**src/rtl/io_wr_fifo.sv**
```systemverilog
// CPU I/O write FIFO feeding a display stage, first-word-fall-through output,
// with a status/control register (sticky overflow, full/empty, count) at STAT_AD.
module io_wr_fifo #(
   parameter int         DEPTH   = 16,
   parameter logic [7:0] STAT_AD = 8'hFF
) (
   input  logic                       clk50,
   input  logic                       reset,
   input  logic [7:0]                 ioad,
   input  logic [15:0]                iowdt,
   input  logic                       iow,
   input  logic                       ior,
   output logic [15:0]                iordt,
   output logic [7:0]                 out_ad,
   output logic [15:0]                out_dt,
   output logic                       out_valid,
   input  logic                       out_ready,
   output logic                       full,
   output logic                       empty,
   output logic                       ovf,
   output logic [$clog2(DEPTH):0]     count
);
   localparam int AW = $clog2(DEPTH);
   localparam int CW = AW + 1;
   localparam logic [CW-1:0] FULL_CNT = CW'(DEPTH);

   typedef struct packed {
      logic [7:0]  ad;
      logic [15:0] dt;
   } entry_t;

   entry_t          mem [DEPTH];
   logic [AW-1:0]   wr_ptr, rd_ptr;
   logic            push, pop, accept, overflow, stat_wr, stat_rd;
   logic [6:0]      count7;
   entry_t          head;

   assign empty     = (count == '0);
   assign full      = (count == FULL_CNT);
   assign out_valid = !empty;
   assign head      = mem[rd_ptr];
   assign out_ad    = head.ad;
   assign out_dt    = head.dt;

   assign stat_wr  = iow && (ioad == STAT_AD);
   assign stat_rd  = ior && (ioad == STAT_AD);
   assign push     = iow && (ioad != STAT_AD);
   assign pop      = out_valid && out_ready;
   // A full FIFO still takes a push when the head leaves in the same cycle.
   assign accept   = push && (!full || pop);
   assign overflow = push && full && !pop;
   assign count7   = 7'(count);

   // Storage is deliberately left out of reset; only pointers define contents.
   always_ff @(posedge clk50) begin
      if (!reset && accept) mem[wr_ptr] <= '{ad: ioad, dt: iowdt};
   end

   always_ff @(posedge clk50 or posedge reset) begin
      if (reset) begin
         wr_ptr <= '0;
         rd_ptr <= '0;
         count  <= '0;
         ovf    <= 1'b0;
         iordt  <= 16'h0000;
      end else begin
         if (accept) wr_ptr <= wr_ptr + AW'(1);
         if (pop)    rd_ptr <= rd_ptr + AW'(1);
         if (accept && !pop)      count <= count + CW'(1);
         else if (pop && !accept) count <= count - CW'(1);
         // Set wins over a simultaneous clear.
         if (overflow)                 ovf <= 1'b1;
         else if (stat_wr && iowdt[0]) ovf <= 1'b0;
         iordt <= stat_rd ? {ovf, full, empty, 6'b0, count7} : 16'h0000;
      end
   end
endmodule

```
**config.mk**
```make
export PLATFORM = asap7
export DESIGN_NAME = io_wr_fifo
export DESIGN_NICKNAME = d
export VERILOG_FILES = /design/src/rtl/io_wr_fifo.sv
export SDC_FILE = /design/constraint.sdc
export NUM_CORES = 1
export LEC_CHECK = 0
export ABC_AREA = 1
export BUFFER_PORTS_ARGS = -buffer_cell BUFx4_ASAP7_75t_R
export CAP_MARGIN = 20
export CORE_UTILIZATION = 50
export CORNER = TC
export DETAILED_ROUTE_END_ITERATION = 7
export PLACE_DENSITY = 0.76
export SETUP_SLACK_MARGIN = 50.0
export SLEW_MARGIN = 20
export SYNTH_ARGS = -nofsm -noshare
export SYNTH_HDL_FRONTEND = slang
export SYNTH_SLANG_ARGS = --single-unit
```
**constraint.sdc**
```tcl
# times in ps, capacitances in fF
create_clock -name clk50 -period 550 [get_ports clk50]
set_input_delay 82.5 -clock clk50 [delete_from_list [all_inputs] [get_ports clk50]]
set_output_delay 82.5 -clock clk50 [all_outputs]
set_load 1 [all_outputs]
```
# --- Word-level counts from Yosys, hierarchy flattened ---
# Memories as Yosys holds them, arrays and structs flattened.
# Index checks and enable logic that the tools add are counted.
totals:
  register_bits: 30
  mem_bits_rw: 384
  in_bits: 29
  n_memories: 1
  wordCells: 40
classes:
  n_reduce_logical: 20
  n_mux: 7
  eq_ne: 3
  n_addsub: 4
mem_list:
  columns: ["memory", "words", "word_bits", "rd", "rd_ports_with_merged_regs", "wr", "line_no", "source"]
  rows:
  - ["mem", 16, 24, 1, 0, 1, "32", "entry_t mem [DEPTH];"]
ops:
  columns: ["op", "n"]
  rows:
  - ["$mux 16", 1]
  - ["$logic_and 1x1->1", 11]
  - ["$mux 5", 2]
  - ["$add 4x1->4 const B", 2]
  - ["$eq 8x8->1 const B", 1]
  - ["$ne 8x8->1 const B", 1]
  - ["$add 5x1->5 const B", 1]
  - ["$eq 5x5->1 const B", 1]
  - ["$logic_not 1->1", 5]
  - ["$logic_not 5->1", 1]
  - ["$sub 5x1->5 const B", 1]
  - ["$mux 1", 4]
  - ["$reduce_bool 2->1", 2]
  - ["$logic_or 1x1->1", 1]

# --- Logic depth before layout (Yosys ltp) ---
# Gate-level depths: netlist (run 1).
depth:
  ltp_word: 9
  mapped_depth: 11

# --- Worst setup path after synthesis (run 1) ---
# OpenSTA, ideal clock, no wires.
synth_path:
  path_type: "reg-to-reg"
  startpoint: "reg count[2]"
  endpoint: "reg count[3]"
  t_arrival_ps: 380.8
  synth_period_minus_slack_ps: 399.7
  required_time_ps: 531.1
  setup_slack_ps: 150.3
  stages_incl_launch_ff: 11
  n_path_buf: 0
  cell_sequence: "DFFASRHQNx1 > NAND2x1 > NOR2x1 > AOI21x1 > INVx1 > NAND3x1 > FAx1 > FAx1 > AO21x1 > NAND2x1 > XOR2x2"
synth_between:
  elab_chain_len: 8
  word_cells_on_any_way: 16
synth_lines:
  columns: ["item", "line_no", "source"]
  rows:
  - ["start, declared", "21", "output logic [$clog2(DEPTH):0] count"]
  - ["start signal, assigned", "69", "if (accept && !pop) count <= count + CW'(1);"]
  - ["start signal, assigned", "70", "else if (pop && !accept) count <= count - CW'(1);"]
  - ["parallel branches: the longest is 8 deep, another holds $sub 5x1->5", null, null]
# Parallel ways; which one is timed is not known. The select of a mux whose other input is x is not followed.
# A chain may end at the register's enable or synchronous reset.

# --- Worst setup path in the final report (run 1) ---
layout_path:
  startpoint: "reg rd_ptr[0]"
  endpoint: "out out_dt[9]"
layout_between:
  elab_chain_len: 1
layout_lines:
  columns: ["item", "line_no", "source"]
  rows:
  - ["start, declared", "33", "logic [AW-1:0] wr_ptr, rd_ptr;"]
  - ["start signal, assigned", "68", "if (pop) rd_ptr <= rd_ptr + AW'(1);"]
  - ["$mem_v2 16x24", null, null]
  - ["end, declared", "15", "output logic [15:0] out_dt,"]
# No other way between the ends.

==> results of run 1 <==
[final timing paths]
kind | start | endpoint | slack (ps) | depth (start not counted)
worst max-delay path | rd_ptr[0] | out_dt[9] | 37 | 8
worst min-delay path | ior | iordt[0] | 17 | 2
worst max register to register | count[2] | count[3] | 111 | 10
worst min register to register | ovf | ovf | 59 | 1
max in group asynchronous | reset | iordt[4] | 476 | 3
min in group asynchronous | reset | count[2] | 42 | 3
[cell type report]
cell class              count  area share, %
inverters                 445           5.26
repair inverters            3         0.0541
clock inverters             3         0.0541
flip-flops and latches    406           31.9
clock buffers              37           2.25
multi-input cells        1768           53.5
tie cells                  30          0.348
well taps                 248           1.92
repair buffers            139           4.75
[through the flow]
| stage | setup slack [ps] | instances | util, % | instance area (um^2) |
|---|---|---|---|---|
| floorplan | 150 | 2943 | - | 366 |
| global placement | 99.9 | 3028 | 50.8 | 366 |
| detailed placement | 91.0 | 3028 | 50.8 | 366 |
| CTS | 52.8 | 3073 | 52.1 | 375 |
| global route | 33.5 | 3079 | 52.3 | 377 |
| finish | 36.8 | 3079 | 52.3 | 377 |
[cell usage after synthesis (2+ instances only)]
cell type / count
AOI21x1: 52
NAND3x2: 2
OA21x2: 94
DFFHQNx1: 384
BUFx6f: 9
BUFx4f: 17
BUFx5: 3
NOR2x2: 5
OAI21x1: 457
BUFx2: 239
NOR2x1: 18
NAND2x2: 42
FAx1: 2
BUFx3: 26
NAND3x1: 362
AO21x1: 311
AND2x2: 26
XOR2x2: 11
INVx1: 445
DFFASRHQNx1: 22
OR3x1: 12
AND3x1: 24
NAND2x1: 349
[registers in the layout, indices dropped and copies added (netlist names)]
register / count
mem: 384
iordt: 8
count: 5
rd_ptr: 4
wr_ptr: 4
ovf: 1
[routing by layer]
| layer | share of wire, % | track usage, % | vias up | wire length, um |
|---|---|---|---|---|
| M1 | - | - | 9100 | - |
| M3 | 50 | 23.8 | 1522 | 4020 |
| M6 | 0 | 0 | 0 | 0 |
| M5 | 3.1 | 2.15 | 0 | 245 |
| M2 | 35 | 26.0 | 13700 | 2790 |
| M4 | 12 | 2.13 | 122 | 943 |
| M7 | 0 | 0 | - | 0 |
[cells by family after synthesis]
kind of cell | count (synthesis)
flip-flops | 406
buffers and inverters | 739
other | 2
AO/OA/AOI/OAI | 915
XOR/XNOR | 11
AND/OR/NAND/NOR | 840
adder cells (fa/ha/maj) | 2
[power by group through the flow]
stage,Clock (mW),Sequential [mW],Combinational [mW]
after CTS,0.622,1.80,2.99
final,0.622,1.80,3.04
after global placement,0,1.83,2.93
after detailed placement,0,1.84,2.96
after floorplan,0,1.81,2.56
after global routing,0.648,1.82,3.17
[repair_timing]
| action | in CTS | in global routing |
|---|---|---|
| gates resized for setup | 9 | 16 |
| gates cloned | 2 | 3 |
| pin swaps | 0 | 8 |
| endpoints found under the setup margin | 24 | 19 |
| setup buffers | 3 | 2 |
[critical path: stages, from the launching register on]
cell	delay (ps)
DFFASRHQNx1	61
BUFx6f	28
BUFx24	32
OA21x2	54
OA21x2	20
OR3x1	31
NAND2x1	16
NAND2x1	11
BUFx4	27
==> flow_metrics.env, run 1 <==
export IMPL_status="complete, but fails checks"
export IMPL_violations="slew limit"
export IMPL_clock_power_share_pct=11.4
export IMPL_clk_latency_ps=96
export IMPL_cts_root_buffer="BUFx8"
export IMPL_totalPowerFinal_mw=5.46
export IMPL_yosys_area_top_type="DFFHQNx1"
export IMPL_syn_to_final_growth_pct=3.37
export IMPL_die_area_um2=841
export IMPL_skew_ps=11.7
export IMPL_ctsHoldBuffers=0
export IMPL_port_buffers=69
export IMPL_final_cell_mix="OAI21x1, INVx1, DFFHQNx1"
export IMPL_pwr_share_seq_pct=32.9
export IMPL_synthArstFlopShare_pct=5.42
export IMPL_synth_cell_types=26
export IMPL_core_area_um2=720
export IMPL_hold_violations=0
export IMPL_startpoint_type="flip-flop"
export IMPL_die_w_um=29.0
export IMPL_gr_total_overflow=0
export IMPL_seq_area_frac_synth_pct=33.0
export IMPL_max_slew_worst_pin_slew_ps=337
export IMPL_drt_wl_total_um=7990
export IMPL_max_cap_violations=0
export IMPL_die_y_um=29.0
export IMPL_synthSimpleGateAreaFrac_pct=28.2
export IMPL_period_share_pct=93.3
export IMPL_setup_viol=0
export IMPL_dr_pass1_iters=4
export IMPL_tns_ps=0
export IMPL_hpwlAfterDp_um=4510
export IMPL_slew_viol_final=28
export IMPL_grt_usage_pct=11.2
export IMPL_synth_seq_cells=406
export IMPL_internal_power_mw=3.04
export IMPL_vias_per_cell=7.94
export IMPL_relSlewSlack_pct=-5.46
export IMPL_max_freq_mhz=1950
export IMPL_first_global_vias=22000
export IMPL_ys_top_cells_by_area="DFFHQNx1, NAND3x1, OAI21x1"
export IMPL_layout_drive_gt1_share_pct=13.1
export IMPL_clkSinkCount=406
export IMPL_rows=99
export IMPL_initial_core_util_pct=50.6
export IMPL_peakVddDrop_mv=8.08
export IMPL_synth_compound_area_share_pct=26.4
export IMPL_endpoint_kind="primary output"
export IMPL_grt_max_degree=138
export IMPL_hp_class="in -> reg"
export IMPL_fillCellCount=3383
export IMPL_synth_xor_area_share_pct=0.484
export IMPL_finalCriticalPeriod_ps=513
export IMPL_rsz0062_at_grt="true"
export IMPL_p_comb_share_pct=55.7
export IMPL_power_switching_mw=2.42
export IMPL_yosys_area_top_type_share_pct=30.7
export IMPL_ant_nets=0
export IMPL_clk_pin_slew_ps=18
export IMPL_io_pins=78
export IMPL_synthCells=2915
export IMPL_synth_main_ff_cell="DFFHQNx1"
export IMPL_switching_share_pct=44.4
export IMPL_wl_per_cell_um=2.60
export IMPL_register_area_um2=120
export IMPL_worstPathArrival_ps=431
export IMPL_routabilityCongestion=0.558
export IMPL_cts_htree_levels=1
export IMPL_critPathKind="reg -> out"
export IMPL_multiInputGateArea_um2=202
export IMPL_final_nets=2847
export IMPL_synthAdderAreaFrac_pct=0.112
export IMPL_cts_tree="done"
export IMPL_syn_cell_area_um2=365
export IMPL_antenna_cells=0
export IMPL_worst_endpoint_required_ps=468
export IMPL_p_per_area_nw_per_um2=14500
export IMPL_route_vias_total=24400
export IMPL_p_leak_nw=292
export IMPL_dr_first_iter_drc_count=369
export IMPL_syn_avg_cell_area_um2=0.125
export IMPL_drcViolationCount=0
export IMPL_grt_pass1_wl_um=12000
export IMPL_numCtsBuffers=23
export IMPL_layout_commonest_cell="OAI21x1"
export IMPL_holdWs_ps=16.6
export IMPL_cp_max_fo=69
export IMPL_synth_comb_area_leader="simple AND/OR/NAND/NOR gates"
export IMPL_cts_buffer_depth=3
export IMPL_yosys_warnings=1
No activity file was read; power rests on OpenSTA's default activity.
==> run 2: changes to the inputs <==
--- a/config.mk
+++ b/config.mk
@@ -8,10 +8,11 @@
 export ABC_AREA = 1
 export BUFFER_PORTS_ARGS = -buffer_cell BUFx4_ASAP7_75t_R
 export CAP_MARGIN = 20
-export CORE_UTILIZATION = 50
+export CORE_ASPECT_RATIO = 1.5
+export CORE_UTILIZATION = 55
 export CORNER = TC
 export DETAILED_ROUTE_END_ITERATION = 7
-export PLACE_DENSITY = 0.76
+export PLACE_DENSITY = 0.82
 export SETUP_SLACK_MARGIN = 50.0
 export SLEW_MARGIN = 20
 export SYNTH_ARGS = -nofsm -noshare
==> run 2 against run 1 <==
Effect of this change: register-to-register slack got worse by 51 ps; critical path depth unchanged; cell area is 0.65% lower; largest power group unchanged; final cell count fell by 1.0%; clock power shrank 5.9%; sequential share of layout area is 0.21 points higher; largest cell class unchanged; maximum frequency up 3.8%; first-iteration DRC count is 12% higher; highest routed layer is now M6; the flow still finishes with violations (slew limit); critical endpoint is now out_dt[8]; utilization grew 4.7 points; power is 0.52% lower.
==> flow_metrics.env, run 2 (synthesis results as in run 1) <==
export IMPL_crit_slowest_cell="DFFASRHQNx1"
export IMPL_syn_to_final_growth_pct=2.70
export IMPL_setup_viol=0
export IMPL_rrSetupSlack_ps=61
export IMPL_clk_latency_ps=93
export IMPL_reg_top3="mem: 384 flops, iordt: 8 flops, count: 5 flops"
export IMPL_r2r_worst_path_cells=9
export IMPL_fillCellCount=3079
export IMPL_critPathCapture="out_dt[8]"
export IMPL_p_per_area_nw_per_um2=14500
export IMPL_hold_violations=0
export IMPL_dr_first_iter_drc_count=415
export IMPL_port_buffers=69
export IMPL_worstPathArrival_ps=412
export IMPL_final_cell_mix="OAI21x1, INVx1, DFFHQNx1"
export IMPL_die_y_um=33.5
export IMPL_cts_htree_levels=1
export IMPL_tns_ps=0
export IMPL_antenna_cells=0
export IMPL_hp_class="in -> reg"
export IMPL_finalCriticalPeriod_ps=494
export IMPL_startpoint_type="flip-flop"
export IMPL_cpPeakStageDelay_ps=55
export IMPL_gr_total_overflow=0
export IMPL_core_area_um2=656
export IMPL_numCtsBuffers=20
export IMPL_peakVddDrop_mv=8.14
export IMPL_cts_buffer_depth=3
export IMPL_multiInputGateArea_um2=202
export IMPL_die_w_um=23.0
export IMPL_rsz0062_at_grt="true"
export IMPL_period_share_pct=89.9
export IMPL_cp_startpoint="rd_ptr[1]"
export IMPL_ant_nets=0
export IMPL_ctsHoldBuffers=0
export IMPL_violations="slew limit"
export IMPL_timing_rr_end="mem[4][4]"
export IMPL_initial_core_util_pct=55.6
export IMPL_status="complete, but fails checks"
export IMPL_p_leak_nw=287
export IMPL_grt_usage_pct=12.1
export IMPL_cp_max_fo=98
export IMPL_cts_root_buffer="BUFx8"
export IMPL_first_global_vias=22600
export IMPL_relSlewSlack_pct=-67.2
export IMPL_reg2reg_from="count[2]"
export IMPL_max_cap_violations=0
export IMPL_critPathMostFrequentCell="OA21x2"
export IMPL_die_area_um2=772
export IMPL_drt_wl_total_um=7950
export IMPL_drcViolationCount=0
export IMPL_routabilityCongestion=0.557
export IMPL_register_area_um2=120
export IMPL_largest_reg_flops=384
export IMPL_final_setup_worst_slack_ps=55.7
export IMPL_max_slew_worst_pin_slew_ps=535
export IMPL_dr_pass1_iters=4
export IMPL_worst_endpoint_required_ps=468
export IMPL_clk_pin_slew_ps=19
export IMPL_layout_commonest_cell="OAI21x1"
export IMPL_wl_per_cell_um=2.61
export IMPL_regMostFlops="mem"
export IMPL_endpoint_kind="primary output"
export IMPL_layout_drive_gt1_share_pct=12.6
export IMPL_fin_util_pct=57.1
export IMPL_clkSinkCount=406
export IMPL_hpwlAfterDp_um=4410
export IMPL_skew_ps=10.3
export IMPL_dp_worst_setup_slack_ps=98.0
export IMPL_cp_cell_sequence="BUFx3 > BUFx12f > OA21x2 > OA21x2 > OAI21x1 > OA21x2 > OAI21x1 > BUFx4"
export IMPL_grt_max_degree=99
export IMPL_final_nets=2834
export IMPL_rows=116
export IMPL_cts_tree="done"
export IMPL_route_vias_total=24200
export IMPL_vias_per_cell=7.94
export IMPL_grt_pass1_wl_um=12000
export IMPL_slew_viol_final=77
export IMPL_critPathKind="reg -> out"
export IMPL_max_freq_mhz=2020
export IMPL_io_pins=78
-- run 2: where the power goes --
group / switching, mW / total, mW / internal [mW]
registers: 0.198 / 1.80 / 1.60
clock network: 0.297 / 0.585 / 0.288
logic: 1.93 / 3.05 / 1.12
total: 2.43 / 5.43 / 3.00
-- run 2: worst max-delay path: cells and delay by family (launching register included) --
kind,cells,cell delay [ps]
buf+inv,3,104
compound gates,5,120
flops,1,55
-- run 2: layout make-up --
class | instances | share of cell area (%)
multi-input cells | 1768 | 53.8
well taps | 232 | 1.81
repair buffers | 130 | 4.44
tie cells | 30 | 0.350
inverters | 445 | 5.36
flip-flops and latches | 406 | 32.1
clock buffers | 32 | 2.05
clock inverters | 2 | 0.0350
repair inverters | 2 | 0.0467
-- run 2: how the worst min path moves through the flow --
stage	start	end	slack, ps	cells after the start
floorplan	ovf	ovf	54	1
global route	ior	iordt[3]	13	2
finish	ior	iordt[3]	18	2
detailed placement	ovf	ovf	58	1
global placement	ovf	ovf	58	1
CTS	ior	iordt[2]	15	2
-- run 2: repair_timing --
action / CTS / global route
resized for setup: 13 / 17
cloned: 3 / 6
setup endpoints to repair: 24 / 17
pin swaps: 0 / 9
setup buffers: 5 / 1
-- run 2: metrics by stage --
| step | total power [mW] | hold slack (ps) | cells | area, um^2 |
|---|---|---|---|---|
| after detailed placement | 4.79 | 58.2 | 2998 | 363 |
| after global placement | 4.74 | 57.6 | 2998 | 363 |
| after CTS | 5.38 | 15.5 | 3040 | 372 |
| after floorplan | 4.36 | 54.1 | 2943 | 366 |
| final | 5.43 | 18.4 | 3047 | 375 |
| after global routing | 5.61 | 13.1 | 3047 | 375 |
-- run 2: routing by layer --
metal / vias to the layer above / share of wire (%) / global-route usage (%) / wire, um
M5: 2 / 1.8 / 1.51 / 140
M2: 13500 / 31 / 25.6 / 2470
M3: 1497 / 55 / 28.4 / 4340
M1: 9070 / - / - / -
M4: 110 / 13 / 2.62 / 996
M7: - / 0 / 0 / 0
M6: 0 / 0.038 / 0 / 3
